**config.mk**
```make
export PLATFORM = asap7
export DESIGN_NAME = vc_circular_buffer_flat
export DESIGN_NICKNAME = d
export VERILOG_FILES = /design/src/rtl/vc_circular_buffer_pkg.sv /design/src/rtl/vc_circular_buffer_if.sv /design/src/rtl/vc_circular_buffer_vc_fifo_slice.sv /design/src/rtl/vc_circular_buffer.sv /design/src/flat_wrapper.sv
export SDC_FILE = /design/constraint.sdc
export NUM_CORES = 1
export LEC_CHECK = 0
export BUFFER_PORTS_ARGS = -buffer_cell BUFx2_ASAP7_75t_R
export CAP_MARGIN = 20
export CORE_MARGIN = 1.2
export CORE_UTILIZATION = 45
export CORNER = BC
export DETAILED_ROUTE_END_ITERATION = 6
export HOLD_SLACK_MARGIN = 3.0
export PLACE_DENSITY = 0.61
export SYNTH_ARGS = -nofsm -noshare
export SYNTH_HDL_FRONTEND = slang
export SYNTH_SLANG_ARGS = --single-unit
export TNS_END_PERCENT = 50
```
**constraint.sdc**
```tcl
# times in ps, capacitances in fF
create_clock -name clk -period 610 [get_ports clk]
set_input_delay 30.5 -clock clk [delete_from_list [all_inputs] [get_ports clk]]
set_output_delay 30.5 -clock clk [all_outputs]
set_load 1 [all_outputs]
```
**src/rtl/vc_circular_buffer_pkg.sv**
```systemverilog
// params_noc: shared NoC types and width helpers for the VC input buffer.
//   flit_Data_noVC      - flit payload without VC field
//   VC_NUM_DEFAULT      - default number of virtual channels
//   BUFFER_SIZE_DEFAULT - default flits per VC
//   VC_W / CNT_W        - VC index and occupancy widths for the defaults
//   vc_width/cnt_width  - the same derivations for arbitrary parameters
package params_noc;

    localparam int FLIT_W = 32;
    typedef logic [FLIT_W-1:0] flit_Data_noVC;

    localparam int VC_NUM_DEFAULT      = 2;
    localparam int BUFFER_SIZE_DEFAULT = 8;

    // A single VC still needs a 1-bit index so ports never collapse to zero width.
    function automatic int vc_width(input int n);
        return (n > 1) ? $clog2(n) : 1;
    endfunction

    // Occupancy runs 0..n inclusive, hence n+1 states.
    function automatic int cnt_width(input int n);
        return $clog2(n + 1);
    endfunction

    localparam int VC_W  = vc_width(VC_NUM_DEFAULT);
    localparam int CNT_W = cnt_width(BUFFER_SIZE_DEFAULT);

endpackage

```
**src/rtl/vc_circular_buffer_if.sv**
```systemverilog
// Bus between the link receiver / VC allocator (master) and the VC buffer (slave).
//   input_Data, write_i, wr_vc_i   - write port
//   read_i, rd_vc_i, output_Data   - read port (fall-through head of rd_vc_i)
//   buf_empty, buf_full, buf_On_Off, num_Flits - per-VC status
//   overflow_o, underflow_o        - one-cycle rejected-request pulses
interface vc_circular_buffer_if
    import params_noc::*;
#(
    parameter int VC_NUM      = VC_NUM_DEFAULT,
    parameter int BUFFER_SIZE = BUFFER_SIZE_DEFAULT
);

    localparam int VC_IDX_W = vc_width(VC_NUM);
    localparam int OCC_W    = cnt_width(BUFFER_SIZE);

    flit_Data_noVC                   input_Data;
    logic                            write_i;
    logic [VC_IDX_W-1:0]             wr_vc_i;
    logic                            read_i;
    logic [VC_IDX_W-1:0]             rd_vc_i;
    flit_Data_noVC                   output_Data;
    logic [VC_NUM-1:0]               buf_empty;
    logic [VC_NUM-1:0]               buf_full;
    logic [VC_NUM-1:0]               buf_On_Off;
    logic [VC_NUM-1:0][OCC_W-1:0]    num_Flits;
    logic                            overflow_o;
    logic                            underflow_o;

    modport master (
        output input_Data, write_i, wr_vc_i, read_i, rd_vc_i,
        input  output_Data, buf_empty, buf_full, buf_On_Off, num_Flits,
               overflow_o, underflow_o
    );

    modport slave (
        input  input_Data, write_i, wr_vc_i, read_i, rd_vc_i,
        output output_Data, buf_empty, buf_full, buf_On_Off, num_Flits,
               overflow_o, underflow_o
    );

endinterface

```
**src/rtl/vc_circular_buffer_vc_fifo_slice.sv**
```systemverilog
// vc_fifo_slice: one VC's circular flit store with occupancy count, registered
// empty/full flags and on/off hysteresis. Accept decisions are made by the parent.
//   clk, rst_n      - clock, async active-low reset
//   wr_en, wr_data  - accepted write and its flit
//   rd_en           - accepted read (pop)
//   rd_data         - current head slot (stale when empty)
//   empty, full     - registered occupancy flags
//   on_off          - registered upstream permit
//   count           - registered occupancy 0..BUFFER_SIZE
module vc_fifo_slice
    import params_noc::*;
#(
    parameter int BUFFER_SIZE   = BUFFER_SIZE_DEFAULT,
    parameter int OFF_THRESHOLD = BUFFER_SIZE - 1,
    parameter int ON_THRESHOLD  = 1,
    localparam int OCC_W        = cnt_width(BUFFER_SIZE)
) (
    input  logic             clk,
    input  logic             rst_n,
    input  logic             wr_en,
    input  flit_Data_noVC    wr_data,
    input  logic             rd_en,
    output flit_Data_noVC    rd_data,
    output logic             empty,
    output logic             full,
    output logic             on_off,
    output logic [OCC_W-1:0] count
);

    localparam int PTR_W = (BUFFER_SIZE > 1) ? $clog2(BUFFER_SIZE) : 1;
    localparam logic [PTR_W-1:0] PTR_LAST = PTR_W'(BUFFER_SIZE - 1);
    localparam logic [OCC_W-1:0] OCC_FULL = OCC_W'(BUFFER_SIZE);
    localparam logic [OCC_W-1:0] OFF_LVL  = OCC_W'(OFF_THRESHOLD);
    localparam logic [OCC_W-1:0] ON_LVL   = OCC_W'(ON_THRESHOLD);

    flit_Data_noVC    mem_q [BUFFER_SIZE];
    logic [PTR_W-1:0] wr_ptr_q, wr_ptr_d;
    logic [PTR_W-1:0] rd_ptr_q, rd_ptr_d;
    logic [OCC_W-1:0] count_q, count_d;
    logic             empty_q, full_q;
    logic             on_off_q, on_off_d;

    // Explicit wrap so non-power-of-two depths work.
    function automatic logic [PTR_W-1:0] ptr_inc(input logic [PTR_W-1:0] p);
        return (p == PTR_LAST) ? '0 : p + PTR_W'(1);
    endfunction

    always_comb begin
        wr_ptr_d = wr_en ? ptr_inc(wr_ptr_q) : wr_ptr_q;
        rd_ptr_d = rd_en ? ptr_inc(rd_ptr_q) : rd_ptr_q;
        count_d  = count_q + OCC_W'(wr_en) - OCC_W'(rd_en);
        // Hysteresis acts on the post-update count; between thresholds hold.
        on_off_d = on_off_q;
        if (count_d >= OFF_LVL) begin
            on_off_d = 1'b0;
        end else if (count_d <= ON_LVL) begin
            on_off_d = 1'b1;
        end
    end

    always_ff @(posedge clk or negedge rst_n) begin
        if (!rst_n) begin
            wr_ptr_q <= '0;
            rd_ptr_q <= '0;
            count_q  <= '0;
            empty_q  <= 1'b1;
            full_q   <= 1'b0;
            on_off_q <= 1'b1;
        end else begin
            wr_ptr_q <= wr_ptr_d;
            rd_ptr_q <= rd_ptr_d;
            count_q  <= count_d;
            empty_q  <= (count_d == '0);
            full_q   <= (count_d == OCC_FULL);
            on_off_q <= on_off_d;
        end
    end

    // Storage is intentionally not reset.
    always_ff @(posedge clk) begin
        if (wr_en) begin
            mem_q[wr_ptr_q] <= wr_data;
        end
    end

    assign rd_data = mem_q[rd_ptr_q];
    assign empty   = empty_q;
    assign full    = full_q;
    assign on_off  = on_off_q;
    assign count   = count_q;

endmodule

```
**src/rtl/vc_circular_buffer.sv**
```systemverilog
// vc_circular_buffer: multi-VC router input buffer. One vc_fifo_slice per VC
// behind a shared write port and a shared read port, each addressed by VC index.
//   clk, rst_n - clock, async active-low reset
//   bus        - slave side of vc_circular_buffer_if (data, requests, status, pulses)
module vc_circular_buffer
    import params_noc::*;
#(
    parameter int VC_NUM        = VC_NUM_DEFAULT,
    parameter int BUFFER_SIZE   = BUFFER_SIZE_DEFAULT,
    parameter int OFF_THRESHOLD = BUFFER_SIZE - 1,
    parameter int ON_THRESHOLD  = 1
) (
    input  logic                  clk,
    input  logic                  rst_n,
    vc_circular_buffer_if.slave   bus
);

    localparam int VC_IDX_W = vc_width(VC_NUM);
    localparam int OCC_W    = cnt_width(BUFFER_SIZE);

    logic [VC_NUM-1:0]            wr_sel, rd_sel, wr_en, rd_en;
    logic [VC_NUM-1:0]            empty_v, full_v, on_off_v;
    logic [VC_NUM-1:0][OCC_W-1:0] count_v;
    flit_Data_noVC                rd_data_v [VC_NUM];
    logic                         overflow_q, underflow_q;

    // An index >= VC_NUM matches no slice, so it is rejected naturally.
    always_comb begin
        wr_sel = '0;
        rd_sel = '0;
        wr_en  = '0;
        rd_en  = '0;
        for (int v = 0; v < VC_NUM; v++) begin
            wr_sel[v] = bus.write_i && (bus.wr_vc_i == VC_IDX_W'(v));
            rd_sel[v] = bus.read_i && (bus.rd_vc_i == VC_IDX_W'(v));
            rd_en[v]  = rd_sel[v] && !empty_v[v];
            // A full VC still takes a write when it is popped in the same cycle.
            wr_en[v]  = wr_sel[v] && (!full_v[v] || rd_sel[v]);
        end
    end

    always_comb begin
        bus.output_Data = rd_data_v[0];
        for (int v = 0; v < VC_NUM; v++) begin
            if (bus.rd_vc_i == VC_IDX_W'(v)) begin
                bus.output_Data = rd_data_v[v];
            end
        end
    end

    always_ff @(posedge clk or negedge rst_n) begin
        if (!rst_n) begin
            overflow_q  <= 1'b0;
            underflow_q <= 1'b0;
        end else begin
            overflow_q  <= bus.write_i && !(|wr_en);
            underflow_q <= bus.read_i && !(|rd_en);
        end
    end

    for (genvar v = 0; v < VC_NUM; v++) begin : g_vc
        vc_fifo_slice #(
            .BUFFER_SIZE   (BUFFER_SIZE),
            .OFF_THRESHOLD (OFF_THRESHOLD),
            .ON_THRESHOLD  (ON_THRESHOLD)
        ) u_slice (
            .clk     (clk),
            .rst_n   (rst_n),
            .wr_en   (wr_en[v]),
            .wr_data (bus.input_Data),
            .rd_en   (rd_en[v]),
            .rd_data (rd_data_v[v]),
            .empty   (empty_v[v]),
            .full    (full_v[v]),
            .on_off  (on_off_v[v]),
            .count   (count_v[v])
        );
    end

    assign bus.buf_empty   = empty_v;
    assign bus.buf_full    = full_v;
    assign bus.buf_On_Off  = on_off_v;
    assign bus.num_Flits   = count_v;
    assign bus.overflow_o  = overflow_q;
    assign bus.underflow_o = underflow_q;

endmodule

```
**src/flat_wrapper.sv**
```systemverilog
// flat-port wrapper written by rule: the top's interface ports become plain ports
module vc_circular_buffer_flat import params_noc::*;
#(
    parameter int VC_NUM        = VC_NUM_DEFAULT,
    parameter int BUFFER_SIZE   = BUFFER_SIZE_DEFAULT,
    parameter int OFF_THRESHOLD = BUFFER_SIZE - 1,
    parameter int ON_THRESHOLD  = 1
)
  (clk, rst_n, bus_input_Data, bus_write_i, bus_wr_vc_i, bus_read_i, bus_rd_vc_i, bus_output_Data, bus_buf_empty, bus_buf_full, bus_buf_On_Off, bus_num_Flits, bus_overflow_o, bus_underflow_o);
  vc_circular_buffer_if #(.VC_NUM(VC_NUM), .BUFFER_SIZE(BUFFER_SIZE)) bus_i ();
  input  logic clk;
  input  logic rst_n;
  input wire logic [$bits(bus_i.input_Data)-1:0] bus_input_Data;
  input wire logic [$bits(bus_i.write_i)-1:0] bus_write_i;
  input wire logic [$bits(bus_i.wr_vc_i)-1:0] bus_wr_vc_i;
  input wire logic [$bits(bus_i.read_i)-1:0] bus_read_i;
  input wire logic [$bits(bus_i.rd_vc_i)-1:0] bus_rd_vc_i;
  output wire logic [$bits(bus_i.output_Data)-1:0] bus_output_Data;
  output wire logic [$bits(bus_i.buf_empty)-1:0] bus_buf_empty;
  output wire logic [$bits(bus_i.buf_full)-1:0] bus_buf_full;
  output wire logic [$bits(bus_i.buf_On_Off)-1:0] bus_buf_On_Off;
  output wire logic [$bits(bus_i.num_Flits)-1:0] bus_num_Flits;
  output wire logic [$bits(bus_i.overflow_o)-1:0] bus_overflow_o;
  output wire logic [$bits(bus_i.underflow_o)-1:0] bus_underflow_o;
  assign bus_i.input_Data = bus_input_Data;
  assign bus_i.write_i = bus_write_i;
  assign bus_i.wr_vc_i = bus_wr_vc_i;
  assign bus_i.read_i = bus_read_i;
  assign bus_i.rd_vc_i = bus_rd_vc_i;
  assign bus_output_Data = bus_i.output_Data;
  assign bus_buf_empty = bus_i.buf_empty;
  assign bus_buf_full = bus_i.buf_full;
  assign bus_buf_On_Off = bus_i.buf_On_Off;
  assign bus_num_Flits = bus_i.num_Flits;
  assign bus_overflow_o = bus_i.overflow_o;
  assign bus_underflow_o = bus_i.underflow_o;
  vc_circular_buffer #(.VC_NUM(VC_NUM), .BUFFER_SIZE(BUFFER_SIZE), .OFF_THRESHOLD(OFF_THRESHOLD), .ON_THRESHOLD(ON_THRESHOLD)) u_core (.clk(clk), .rst_n(rst_n), .bus(bus_i));
endmodule
```
---- After elaboration in Yosys (flattened, before gate mapping) ----
Memory sizes are Yosys's and may differ from the RTL's.
Cells that the tools add are included.
cells by class
  $add $sub $neg .......................... 8
  $mul .................................... 0
  div/mod/pow operators ................... 0
  magnitude comparators ................... 4
  equality and inequality tests ........... 6
  shifts and indexed selects .............. 0
  mux-type cells .......................... 13
  bitwise gates (word level) .............. 2
  reduce and logical (&&, ||, !) cells .... 24
operator list
  kind                                                               count
  two-way mux 32 bit                                                 1
  adder 3 x 1 -> 3 bit, second input constant                        4
  == test 3 bit, second input constant                               4
  two-way mux 3 bit                                                  4
  logical AND 1 bit                                                  10
  adder 4 x 1 -> 4 bit                                               2
  == test 4 bit, second input constant                               2
  greater-or-equal comparator 4 x 3 -> 1 bit, second input constant  2
  <= comparator 4 x 1 -> 1 bit, second input constant                2
  zero test 4 bit                                                    2
  two-way mux 1 bit                                                  8
  subtractor 4 x 1 -> 4 bit                                          2
  zero test 1 bit                                                    6
  nonzero test 2 bit                                                 2
  OR reduction 2 bit                                                 2
  logical OR 1 bit                                                   2
  NOT 1 bit                                                          2
storage, ports and cells
  register bits after elaboration ......... 28
  bits in latches ......................... 0
  bits in writable memories ............... 512
  bits in read-only memories .............. 0
  logic and storage cells ................. 73
  memories ................................ 2
memory list
  name                          depth  bits a word  rd ports  clocked after memory_dff  write ports  RTL line                                text
  u_core.g_vc[0].u_slice.mem_q  8      32           1         0                         1            vc_circular_buffer_vc_fifo_slice.sv:36  flit_Data_noVC mem_q [BUFFER_SIZE];
  u_core.g_vc[1].u_slice.mem_q  8      32           1         0                         1            vc_circular_buffer_vc_fifo_slice.sv:36

---- Logic depth before layout (Yosys ltp) ----
Gate-level depths: netlist (run 1).
  word-level depth ........................ 9
  gate-level depth with buffers ........... 11

---- By module ----
Synthesis (run 1) repeated with hierarchy kept, for this count alone.
unflattened totals
  cells, all modules ...................... 2888
  area total of the unflattened synthesis .. 374.560 µm²
by module, submodules not included
  module              instances  cells an instance  area an instance (µm²)  sequential area each (µm²)
  vc_fifo_slice       2          1397               182.629                 79.578
  vc_circular_buffer  1          94                 9.302                   0.758

---- Worst setup path before layout (run 1) ----
Ideal clock, no wire load.
  kind .................................... input-to-reg
  start ................................... input port bus_rd_vc_i
  end ..................................... register u_core.g_vc[0].u_slice.on_off_q
  data arrival time ....................... 226.7 ps
  required time ........................... 594.6 ps
  slack ................................... 368.0 ps
  cell stages on the path ................. 11
  cells stage by stage .................... BUFx6f INVx3 AND3x1 XNOR2x2 NAND2x1 FAx1 XNOR2x2 XNOR2x2 NOR2x1 INVx1 AOI221x1
on the way
  word-level cells in the longest chain between the ends .. 8
RTL lines
  item                                                                                        RTL line                                                                        text
  from (decl)                                                                                 flat_wrapper.sv:17                                                              input wire logic [$bits(bus_i.rd_vc_i)-1:0] bus_rd_vc_i;
  NOT 1 bit (*)                                                                               vc_circular_buffer.sv:35                                                        rd_sel[v] = bus.read_i && (bus.rd_vc_i == VC_IDX_W'(v));
  logical AND 1 bit (*)                                                                       vc_circular_buffer.sv:35
  logical OR 1 bit                                                                            vc_circular_buffer.sv:38                                                        wr_en[v] = wr_sel[v] && (!full_v[v] || rd_sel[v]);
  logical AND 1 bit                                                                           vc_circular_buffer.sv:38
  adder 4 x 1 -> 4 bit                                                                        vc_circular_buffer_vc_fifo_slice.sv:51                                          count_d = count_q + OCC_W'(wr_en) - OCC_W'(rd_en);
  subtractor 4 x 1 -> 4 bit (*)                                                               vc_circular_buffer_vc_fifo_slice.sv:51
  net u_core.g_vc[0].u_slice.count_d[2]                                                       vc_circular_buffer_vc_fifo_slice.sv:39                                          logic [OCC_W-1:0] count_q, count_d;
  greater-or-equal comparator 4 x 3 -> 1 bit or <= comparator 4 x 1 -> 1 bit (tied branches)  vc_circular_buffer_vc_fifo_slice.sv:54, vc_circular_buffer_vc_fifo_slice.sv:56
  two-way mux 1 bit or nonzero test 2 bit (tied branches)                                     --
  to (signal assigned)                                                                        vc_circular_buffer_vc_fifo_slice.sv:75                                          on_off_q <= on_off_d;
  to (decl)                                                                                   vc_circular_buffer_vc_fifo_slice.sv:41                                          logic on_off_q, on_off_d;
The timed path passes the listed nets; every way through them passes the cells marked *.
A chain may end at the register's enable or synchronous reset.

---- Worst setup path in the final report (run 1) ----
  start ................................... register u_core.g_vc[1].u_slice.rd_ptr_q[0]
  end ..................................... output port bus_output_Data[11]
on the way
  word-level cells in the longest chain between the ends .. 2
RTL lines
  item                      RTL line                                text
  from (decl)               vc_circular_buffer_vc_fifo_slice.sv:38  logic [PTR_W-1:0] rd_ptr_q, rd_ptr_d;
  from (signal assigned)    vc_circular_buffer_vc_fifo_slice.sv:71  rd_ptr_q <= rd_ptr_d;
  memory read (8 x 32 bit)  --
  two-way mux 32 bit        vc_circular_buffer.sv:45                if (bus.rd_vc_i == VC_IDX_W'(v)) begin
  to (decl)                 flat_wrapper.sv:18                      output wire logic [$bits(bus_i.output_Data)-1:0] bus_output_Data;
No other way between the ends.

==> results of run 1 <==
-- state kept, by name (all words and copies together), names as in the netlist --
signal                        flops
u_core.bus.overflow_o             1
u_core.bus.underflow_o            1
u_core.g_vc.u_slice.count         8
u_core.g_vc.u_slice.empty         2
u_core.g_vc.u_slice.full          2
u_core.g_vc.u_slice.mem_q       512
u_core.g_vc.u_slice.on_off        2
u_core.g_vc.u_slice.rd_ptr_q      6
u_core.g_vc.u_slice.wr_ptr_q      6
-- synthesized netlist by cell type (all sizes together), types with 22 or more instances --
| cell type | n | area [µm²] |
|---|---|---|
| AND2 | 100 | 8.92 |
| AND3 | 24 | 2.10 |
| AO21 | 563 | 50.1 |
| BUF | 254 | 21.7 |
| DFFASRHQN | 28 | 10.6 |
| DFFHQN | 512 | 149 |
| INV | 223 | 9.78 |
| NAND2 | 295 | 25.8 |
| NOR2 | 384 | 33.7 |
| OA21 | 188 | 19.2 |
| OA211 | 184 | 21.5 |
| OAI21 | 50 | 5.83 |
| OR3 | 31 | 2.71 |
| XNOR2 | 22 | 3.53 |
-- worst reg2reg max path, delay by kind of cell (launching register included) --
kind	cells	stage delay (ps)
AOI/OAI and AO/OA	2	41
and+or+nand+nor	3	197
DFF	1	49
-- power by group --
part | internal [mW] | switching [mW] | total (mW)
Clock | 0.552 | 0.493 | 1.04
Combinational | 2.08 | 1.57 | 3.65
Sequential | 2.60 | 0.537 | 3.14
Total | 5.23 | 2.60 | 7.83
-- final cells by class --
type | count | area (µm²)
Fill cell | 3999 | 424
Multi-Input combinational cell | 1873 | 177
Sequential cell | 540 | 160
Timing Repair Buffer | 219 | 17.5
Clock buffer | 39 | 11.4
Inverter | 223 | 9.81
Tap cell | 263 | 7.67
Clock inverter | 13 | 1.30
Tie cell | 28 | 1.22
-- kinds of logic (layout without fill, tap and decap cells) --
group                    Yosys count  in the layout  synth area share
flip-flops                       540            540             0.434
AO/OA/AOI/OAI                    988            988             0.263
other                              1             28          0.000119
XOR/XNOR                          23             23            0.0100
adder cells (fa/ha/maj)            2              2           0.00111
buffers and inverters            477            494            0.0855
AND/OR/NAND/NOR                  860            860             0.206
-- per-stage QoR --
stage / hold WS [ps] / area [µm²]
floorplan: 4.71 / 370
global placement: 44.9 / 365
detailed placement: 44.8 / 365
CTS: 3.01 / 385
global route: 4.20 / 386
finish: 5.72 / 386
-- per-layer routing --
layer,wire length [µm],track usage,vias up
M1,-,-,9494
M2,3450,0.248,13900
M3,3970,0.206,1148
M4,634,0.0153,103
M5,171,0.0139,0
M6,0,0,0
M7,0,0,-
-- cell usage in the layout, fill, tap and decap left out, types with 3 or more instances in the layout --
master,n
AND4x2,6
OAI21x1,50
BUFx3,19
BUFx8,3
AO21x2,57
AND3x2,3
INVx3,11
OR2x2,9
OR4x2,4
DFFHQNx1,512
INVx1,220
AND2x4,3
NOR2x1,382
BUFx16f,26
OR3x1,31
OA211x2,184
BUFx2,187
OA21x2,188
NAND2x1,295
TIEHIx1,28
AND2x2,97
DFFASRHQNx1,28
AO21x1,506
BUFx12,7
BUFx6f,12
AND3x1,21
XNOR2x2,22
-- how the worst max path moves through the flow --
| stage | end | from | slack (ps) |
|---|---|---|---|
| after floorplan | u_core.g_vc[0].u_slice.on_off | bus_rd_vc_i | 368 |
| after global placement | bus_output_Data[17] | u_core.g_vc[1].u_slice.rd_ptr_q[0] | 254 |
| after detailed placement | bus_output_Data[8] | u_core.g_vc[1].u_slice.rd_ptr_q[0] | 251 |
| after CTS | bus_output_Data[8] | u_core.g_vc[1].u_slice.rd_ptr_q[0] | 167 |
| after global routing | bus_output_Data[8] | u_core.g_vc[1].u_slice.rd_ptr_q[0] | 151 |
| final | bus_output_Data[11] | u_core.g_vc[1].u_slice.rd_ptr_q[0] | 159 |
==> summary.txt, run 1 <==
Route
  – Wire per inst: approximately 2.6 µm
  – Number of remaining DRC errors: 0
  – Vias/cell: between 7 and 8
  – Vias after detailed routing: roughly 25000
  – Initial DRC Count: about 540
  – Detailed Routing Iterations Pass 1: 4
  – Final WL: between 8000 and 9000 µm
  – Final ANT Viol Nets: 0

Yosys
  – Syn_area_per_cell: roughly 0.13 µm²
  – Top FF cell, synth: DFFHQNx1
  – Synthesized flop and latch total: 540
  – Cell variety after synth: 33
  – Register area share after synthesis: 0.434
  – Mapped Area: 368 µm²
  – Cells after Synth: between 2000 and 3000
  – Fraction of registers with async set/reset: 0.0519
  – Ys Warns: 1

Setup path
  – Most used cell, CP: AO21x1
  – Critical path class: reg2out
  – Max incr delay on CP: around 86 ps
  – CP Depth: 8
  – CP Data Required Time: between 500 and 600 ps
  – CP delay by family, top: flip-flops
  – Worst-case reg-to-reg path depth: 5
  – CP endpoint kind: output pin
  – CP Max Fanout: 84
  – Slowest CP cell: DFFASRHQNx1
  – Reg2reg start: u_core.g_vc[0].u_slice.full
  – R2r endpoint: u_core.g_vc[0].u_slice.mem_q[0][9]
  – Crit path cell chain: BUFx6f -> AND2x2 -> AO21x1 -> OA21x2 -> OAI21x1 -> OA211x2 -> AO21x1 -> BUFx2
  – Critical path arrival: between 400 and 500 ps
  – Worst Setup Start Kind: flip-flop
  – R2R setup slack: between 300 and 400 ps
  – WP buf/inv: 2

Clock tree
  – Worst-Skew Late Latency: ~76 ps
  – CTS H-tree depth: 1
  – Post-CTS setup buffers: 0
  – CTS tree: done
  – Root Buffer: BUFx8
  – CTS max path bufs: 3
  – CTS Buf Count: 29
  – Post-CTS Resized: 0
  – Clock slew at reported path FFs: about 17 ps
  – CTS Hold Bufs: 99
  – Clock Sinks: 540

STA
  – Unrepaired setup endpoints after global routing: false
  – Worst slew pin tran: ~280 ps
  – Skew final: ~7.9 ps
  – Final Setup Violations: 0
  – Slew headroom: 0.114
  – Worst setup margin: about 160 ps
  – Max Slew Vio Count: 0
  – Hold Fails Final Rpt: 0
  – Fraction of the cycle the final worst path needs: 0.740
  – Max Fclk: 2210 MHz
  – Setup TNS Final: 0 ps
  – Final Critical Period: 451 ps

Min path
  – Hold path depth: 4
  – Hold_sp: bus_input_Data[20]
  – Hold EP: u_core.g_vc[1].u_slice.mem_q[4][20]
  – Type of the tightest min-delay check: in2reg

Die
  – Core Box Area: about 800 µm²
  – Row count: 105
  – Initial Util: 0.455
  – Die area: around 960 µm²
  – Die width: 31.0 µm
  – Die Y: 31.0 µm
  – Io pins: 86

Placed design
  – Gpl congestion: between 0.5 and 0.6
  – DP Wirelength: approximately 4900 µm
  – IO Port Bufs: 85
  – Pre-CTS setup slack: approximately 250 ps
  – Placed cell count: approximately 3000

Power
  – Pwr Total: about 8 mW
  – Max IR drop VDD: around 5400 µV
  – Pwr per Cell Area: approximately 20000 nW/µm²
  – Leak: around 230 nW

Layout
  – Ant. Diodes: 0
  – Area growth syn-to-layout: 4.77%
  – Share of layout cells above drive strength 1: 0.290
  – Final std cells w/o fill: roughly 3200
  – Final core utilization: 0.477
  – Nets: slightly below 3000

Run status
  – Status: finished clean

GRT
  – Largest net degree at the start of global routing: 109
  – Total grt overflow: 0
  – First-pass GRT wire length: 12300 µm
  – Gr usage total: 0.0999
  – Vias in the first global route: approximately 22000

Flow run
  – Max Cap Viol: 0
Power figures use the tool's default switching activity.
==> inputs of run 2 (changes only) <==
clock period = 445 ps   (was 610 ps; I/O delays follow)
==> run 2 against run 1 <==
Compared with the run above: global-route usage is 0.088 points lower; clock skew rose by 0.42 ps; non-clock buffer count up 52; core utilization grew 0.41 points; critical path depth fell by 2; register-to-register slack lost 140 ps; critical path type unchanged; largest power group unchanged; highest routed layer unchanged.
==> summary.txt, run 2 (synthesis results as in run 1) <==
Power
  – Gate power share: 0.468 (was 0.466)
  – Sw Share: 0.332 (was 0.331)
  – Leak: 232 nW (was 229 nW)
  – Internal power: 7.12 mW (was 5.23 mW)
  – Pwr Total: 10.7 mW (was 7.83 mW)
  – Max IR drop VDD: 7460 µV (was 5350 µV)
  – Sequential share of power: 0.402 (was 0.400)
  – Net Sw Power: 3.54 mW (was 2.60 mW)
  – Clock share of power: 0.130 (was 0.133)
  – Pwr per Cell Area: 27400 nW/µm² (was 20300 nW/µm²)

Placed design
  – Placed cell count: 3067 (was 3043)
  – DP Wirelength: 5010 µm (was 4850 µm)
  – IO Port Bufs: 85 (unchanged)
  – Area after DPL: 368 µm² (was 365 µm²)
  – Gpl congestion: 0.543 (was 0.555)
  – Pre-CTS setup slack: 153 ps (was 251 ps)

Clock tree
  – Clock Sinks: 540 (unchanged)
  – Clock slew at reported path FFs: 16 ps (was 17 ps)
  – Post-CTS setup buffers: 0 (unchanged)
  – CTS Buf Count: 29 (unchanged)
  – CTS max path bufs: 3 (unchanged)
  – CTS H-tree depth: 1 (unchanged)
  – Root Buffer: BUFx8 (unchanged)
  – Post-CTS Resized: 0 (unchanged)
  – CTS tree: done (unchanged)
  – CTS Hold Bufs: 130 (was 99)
  – Worst-Skew Late Latency: 78 ps (was 76 ps)

Route
  – Detailed Routing Iterations Pass 1: 4 (unchanged)
  – Number of remaining DRC errors: 0 (unchanged)
  – WL M2: 3460 µm (was 3450 µm)
  – Wire per inst: 2.50 µm (was 2.57 µm)
  – Final WL: 8130 µm (was 8230 µm)
  – M4 wire len: 630 µm (was 634 µm)
  – Vias/cell: 7.57 (was 7.69)
  – M3 Wirelength: 3900 µm (was 3970 µm)
  – Vias after detailed routing: 24600 (about the same)
  – Final ANT Viol Nets: 0 (unchanged)
  – Initial DRC Count: 527 (was 544)

Die
  – Row count: 105 (unchanged)
  – Io pins: 86 (unchanged)
  – Initial Util: 0.455 (unchanged)
  – Die width: 31.0 µm (unchanged)
  – Die Y: 31.0 µm (unchanged)
  – Die area: 962 µm² (unchanged)
  – Core Box Area: 810 µm² (unchanged)

GRT
  – Largest net degree at the start of global routing: 123 (was 109)
  – Gr usage total: 0.0991 (was 0.0999)
  – Total grt overflow: 0 (unchanged)
  – First-pass GRT wire length: 12300 µm (about the same)
  – Vias in the first global route: 22100 (about the same)

Setup path
  – CP endpoint kind: output pin (unchanged)
  – Critical path arrival: 386 ps (was 421 ps)
  – CP Max Fanout: 122 (was 84)
  – Crit path cell chain: BUFx6f -> OA211x2 -> OR3x1 -> AND3x1 -> AO21x1 -> BUFx2 (was BUFx6f -> AND2x2 -> AO21x1 -> OA21x2 -> OAI21x1 -> OA211x2 -> AO21x1 -> BUFx2)
  – Worst-case reg-to-reg path depth: 6 (was 5)
  – Critical path class: reg2out (unchanged)
  – Worst Setup Start Kind: flip-flop (unchanged)
  – Max incr delay on CP: 78 ps (was 86 ps)
  – CP Data Required Time: 423 ps (was 580 ps)
  – Slowest CP cell: OA211x2 (was DFFASRHQNx1)
  – R2R setup slack: 171 ps (was 308 ps)

Layout
  – Ant. Diodes: 0 (unchanged)
  – Area growth syn-to-layout: 5.67% (was 4.77%)
  – Fill cell count: 4048 (was 3999)
  – Fin area: 389 µm² (was 386 µm²)
  – Register bank with the most flops: u_core.g_vc.u_slice.mem_q (unchanged)
  – Share of layout cells above drive strength 1: 0.302 (was 0.290)
  – Commonest cells after routing, fill and taps aside: DFFHQNx1 (512), AO21x1 (506), NOR2x1 (382) (unchanged)
  – Max reg flops: 512 (unchanged)
  – Most common cell after layout, fill and taps aside: DFFHQNx1 (unchanged)
  – Final std cells w/o fill: 3251 (was 3198)
  – Nets: 3006 (was 2954)

STA
  – Final Setup Violations: 0 (unchanged)
  – Slew headroom: 0.231 (was 0.114)
  – Hold Fails Final Rpt: 0 (unchanged)
  – Worst slew pin tran: 246 ps (was 284 ps)
  – Setup TNS Final: 0 ps (unchanged)
  – Max Fclk: 2450 MHz
  – Skew final: 8.37 ps (was 7.95 ps)
  – Fraction of the cycle the final worst path needs: 0.917
  – Unrepaired setup endpoints after global routing: false (unchanged)
  – Final Critical Period: slightly above 400 ps
  – Worst setup margin: 36.8 ps (was 159 ps)
  – Max Slew Vio Count: 0 (unchanged)

Flow run
  – Max Cap Viol: 0 (unchanged)

Min path
  – Hold path depth: 4 (unchanged)
  – Type of the tightest min-delay check: in2reg (unchanged)

Run status
  – Status: finished clean (unchanged)
[run 2: worst paths after layout]
| kind | from | to |
|---|---|---|
| max in group asynchronous | rst_n | u_core.g_vc[0].u_slice.empty |
| worst min register to register | u_core.g_vc[0].u_slice.mem_q[7][18] | u_core.g_vc[0].u_slice.mem_q[7][18] |
| min in group asynchronous | rst_n | u_core.g_vc[1].u_slice.wr_ptr_q[1] |
| worst max register to register | u_core.g_vc[1].u_slice.full | u_core.g_vc[1].u_slice.mem_q[2][3] |
| worst max-delay path | u_core.g_vc[1].u_slice.rd_ptr_q[1] | bus_output_Data[18] |
| worst min-delay path | bus_input_Data[11] | u_core.g_vc[1].u_slice.mem_q[7][11] |
[run 2: power by group through the flow]
stage | Sequential, mW | Combinational [mW] | Clock [mW]
2_1_floorplan | 4.27 | 4.41 | 0
3_3_place_gp | 4.34 | 4.86 | 0
3_5_place_dp | 4.35 | 4.90 | 0
4_1_cts | 4.29 | 4.99 | 1.40
5_1_grt | 4.34 | 5.23 | 1.44
6_report | 4.28 | 4.99 | 1.38
[run 2: per-stage QoR]
step	hold slack [ps]	utilization
2_1_floorplan	-3.54	-
3_3_place_gp	41.6	0.454
3_5_place_dp	41.4	0.454
4_1_cts	3.04	0.481
5_1_grt	4.03	0.481
6_report	6.58	0.481
[run 2: routing by layer]
| metal | GRT usage | vias to the layer above | part of all wire |
|---|---|---|---|
| M7 | 0 | - | 0 |
| M6 | 0 | 0 | 0 |
| M5 | 0.0133 | 0 | 0.018 |
| M4 | 0.0144 | 99 | 0.077 |
| M3 | 0.202 | 1141 | 0.48 |
| M2 | 0.250 | 13800 | 0.43 |
| M1 | - | 9599 | - |
[run 2: critical path, delay by kind of cell (launching register included)]
| kind | cells | cell delay, ps |
|---|---|---|
| AOI/OAI and AO/OA | 2 | 98 |
| buffers and inverters | 2 | 58 |
| DFF | 1 | 49 |
| and+or+nand+nor | 2 | 36 |
[run 2: area by class of cell]
type	count	area (µm²)	area share
clock buffers	44	11.4	0.0292
clock inverters	9	0.685	0.00176
inverters	223	9.81	0.0252
multi-input cells	1873	177	0.455
flip-flops and latches	540	160	0.411
well taps	263	7.67	0.0197
tie cells	28	1.22	0.00315
repair buffers	271	21.5	0.0552
==> inputs of run 3 (changes only) <==
CTS_BUF_LIST = BUFx8_ASAP7_75t_R   (was default)
==> run 3 against run 2 <==
Compared with the run above: clock-buffer cell count is 41 higher; flip-flop and latch count stayed put; clock skew is 4.1 ps lower; setup slack better by 1.8 ps; routed wire length is 2.1% higher; clock power is 11% higher; critical path type unchanged.
==> summary.txt, run 3 (synthesis results as in run 1) <==
Run status
  – Status: finished clean (unchanged)

Layout
  – Fill cell count: 4073 (was 4048)
  – Area growth syn-to-layout: 6.14% (was 5.67%)
  – Share of layout cells above drive strength 1: 0.302 (about the same)
  – Max reg flops: 512 (unchanged)
  – Commonest cells after routing, fill and taps aside: DFFHQNx1 (512), AO21x1 (506), NOR2x1 (382) (unchanged)
  – Seq. cell area: 160 µm² (unchanged)
  – Nets: 3013 (was 3006)
  – Multi-input gate area: 177 µm² (unchanged)
  – Register bank with the most flops: u_core.g_vc.u_slice.mem_q (unchanged)
  – Most common cell after layout, fill and taps aside: DFFHQNx1 (unchanged)
  – Final std cells w/o fill: 3276 (was 3251)
  – Ant. Diodes: 0 (unchanged)
  – Fin area: 391 µm² (was 389 µm²)

STA
  – Slew headroom: 0.0516 (was 0.231)
  – Fraction of the cycle the final worst path needs: 0.913 (was 0.917)
  – Final Setup Violations: 0 (unchanged)
  – Worst setup margin: 38.5 ps (was 36.8 ps)
  – Worst slew pin tran: 303 ps (was 246 ps)
  – Max Fclk: 2460 MHz (was 2450 MHz)
  – Setup TNS Final: 0 ps (unchanged)
  – Skew final: 4.30 ps (was 8.37 ps)
  – Max Slew Vio Count: 0 (unchanged)
  – Final Critical Period: 406 ps (was 408 ps)
  – Unrepaired setup endpoints after global routing: false (unchanged)
  – Hold Fails Final Rpt: 0 (unchanged)

GRT
  – Global route hottest layer: M2 (unchanged)
  – M3 Track Usage GR: 0.203 (was 0.202)
  – Vias in the first global route: 22300 (was 22100)
  – Gr usage total: 0.102 (was 0.0991)
  – GR Util M2: 0.255 (was 0.250)
  – First-pass GRT wire length: 12500 µm (was 12300 µm)
  – M4 Usage GRT: 0.0180 (was 0.0144)
  – Total grt overflow: 0 (unchanged)
  – Largest net degree at the start of global routing: 123 (unchanged)

Clock tree
  – Post-CTS setup buffers: 0 (unchanged)
  – Post-CTS Resized: 0 (unchanged)
  – Worst-Skew Late Latency: 67 ps (was 78 ps)
  – CTS Buf Count: 66 (was 29)
  – Clock slew at reported path FFs: 11 ps (was 16 ps)
  – Root Buffer: BUFx8 (unchanged)
  – CTS Hold Bufs: 101 (was 130)
  – CTS H-tree depth: 3 (was 1)
  – CTS tree: done (unchanged)
  – CTS max path bufs: 3 (unchanged)
  – Clock Sinks: 540 (unchanged)

Power
  – Pwr per Cell Area: 27600 nW/µm² (was 27400 nW/µm²)
  – Pwr Total: 10.8 mW (was 10.7 mW)
  – Max IR drop VDD: 7470 µV (was 7460 µV)
  – Leak: 233 nW (was 232 nW)

Setup path
  – CP endpoint: bus_output_Data[3] (was bus_output_Data[18])
  – R2r endpoint: u_core.g_vc[0].u_slice.mem_q[1][5] (was u_core.g_vc[1].u_slice.mem_q[2][3])
  – Crit path cell chain: BUFx3 -> AND2x2 -> AO21x1 -> OA21x2 -> OAI21x1 -> OA211x2 -> AO21x1 -> BUFx2 (was BUFx6f -> OA211x2 -> OR3x1 -> AND3x1 -> AO21x1 -> BUFx2)
  – Worst Setup Start Kind: flip-flop (unchanged)
  – CP Max Fanout: 68 (was 122)
  – Slowest CP cell: AND2x2 (was OA211x2)
  – R2R setup slack: 173 ps (was 171 ps)
  – Max incr delay on CP: 55 ps (was 78 ps)
  – Worst-case reg-to-reg path depth: 6 (unchanged)
  – Critical path class: reg2out (unchanged)
  – CP Launch Point: u_core.g_vc[1].u_slice.rd_ptr_q[0] (was u_core.g_vc[1].u_slice.rd_ptr_q[1])
  – Critical path arrival: 384 ps (was 386 ps)
  – CP Data Required Time: 423 ps (about the same)
  – Most used cell, CP: AO21x1
  – Reg2reg start: u_core.g_vc[0].u_slice.wr_ptr_q[0] (was u_core.g_vc[1].u_slice.full)
  – CP endpoint kind: output pin (unchanged)

Die
  – Die area: 962 µm² (unchanged)
  – Core Box Area: 810 µm² (unchanged)
  – Initial Util: 0.455 (unchanged)
  – Io pins: 86 (unchanged)
  – Row count: 105 (unchanged)
  – Die Y: 31.0 µm (unchanged)
  – Die width: 31.0 µm (unchanged)

Route
  – WL M2: 3480 µm (was 3460 µm)
  – Vias/cell: 7.61 (was 7.57)
  – Detailed Routing Iterations Pass 1: 4 (unchanged)
  – Initial DRC Count: 471 (was 527)
  – M3 Wirelength: 3920 µm (was 3900 µm)
  – Wire per inst: 2.54 µm (was 2.50 µm)
  – Final ANT Viol Nets: 0 (unchanged)
  – Vias after detailed routing: 24900 (was 24600)
  – M4 wire len: 710 µm (was 630 µm)
  – Final WL: 8310 µm (was 8130 µm)
  – Number of remaining DRC errors: 0 (unchanged)

Placed design
  – Area after DPL: 368 µm² (unchanged)
  – IO Port Bufs: 85 (unchanged)
  – Gpl congestion: 0.543 (unchanged)
  – Placed cell count: 3067 (unchanged)
  – Pre-CTS setup slack: 153 ps (unchanged)
  – DP Wirelength: 5010 µm (unchanged)

Flow run
  – Max Cap Viol: 0 (unchanged)

Min path
  – Type of the tightest min-delay check: in2reg (unchanged)
-- run 3: cell count changes in the layout (fill, tap and decap cells not counted), sizes merged --
cell,previous run,this run
BUF,315,326
INV,232,246
-- run 3: power breakdown --
group	switching [mW]	total (mW)	leakage [nW]	internal, mW
Combinational	2.15	4.96	139	2.81
Sequential	0.722	4.29	80.0	3.57
Clock	0.663	1.53	13.4	0.871
-- run 3: through the flow --
step / utilization / hold WS, ps
4_1_cts: 0.483 / 4.27
6_report: 0.483 / 10.0
2_1_floorplan: - / -3.54
3_5_place_dp: 0.454 / 41.4
5_1_grt: 0.483 / 5.01
3_3_place_gp: 0.454 / 41.6
-- run 3: critical path: cells and delay by family (launching register included) --
| kind | cells | cell delay [ps] |
|---|---|---|
| AO/OA/AOI/OAI | 5 | 77 |
| buffers and inverters | 2 | 43 |
| flip-flops | 1 | 51 |
| AND/OR/NAND/NOR | 1 | 55 |
-- run 3: worst min path at each step --
stage                             startpoint                                   to  slack, ps  cells past startpoint
final                     bus_input_Data[18]  u_core.g_vc[0].u_slice.mem_q[3][18]         10                      5
after global routing      bus_input_Data[18]  u_core.g_vc[0].u_slice.mem_q[3][18]          5                      5
after CTS                  bus_input_Data[0]   u_core.g_vc[1].u_slice.mem_q[7][0]          4                      5
after detailed placement          bus_read_i               u_core.bus.underflow_o         41                      2
after global placement            bus_read_i               u_core.bus.underflow_o         42                      2
after floorplan                        rst_n         u_core.g_vc[0].u_slice.empty         -4                      0
-- run 3: area by class of cell --
cell class / count / share of cell area
multi-input combinational: 1873 / 0.453
sequential: 540 / 0.409
timing repair buffer: 241 / 0.0494
clock buffer: 85 / 0.0380
inverter: 223 / 0.0251
tap: 263 / 0.0196
tie: 28 / 0.00313
clock inverter: 23 / 0.00280
-- run 3: per-layer routing --
| layer | vias up | part of all wire |
|---|---|---|
| M3 | 1276 | 0.47 |
| M5 | 0 | 0.023 |
| M1 | 9631 | - |
| M7 | - | 0 |
| M6 | 0 | 0 |
| M2 | 13900 | 0.42 |
| M4 | 144 | 0.085 |
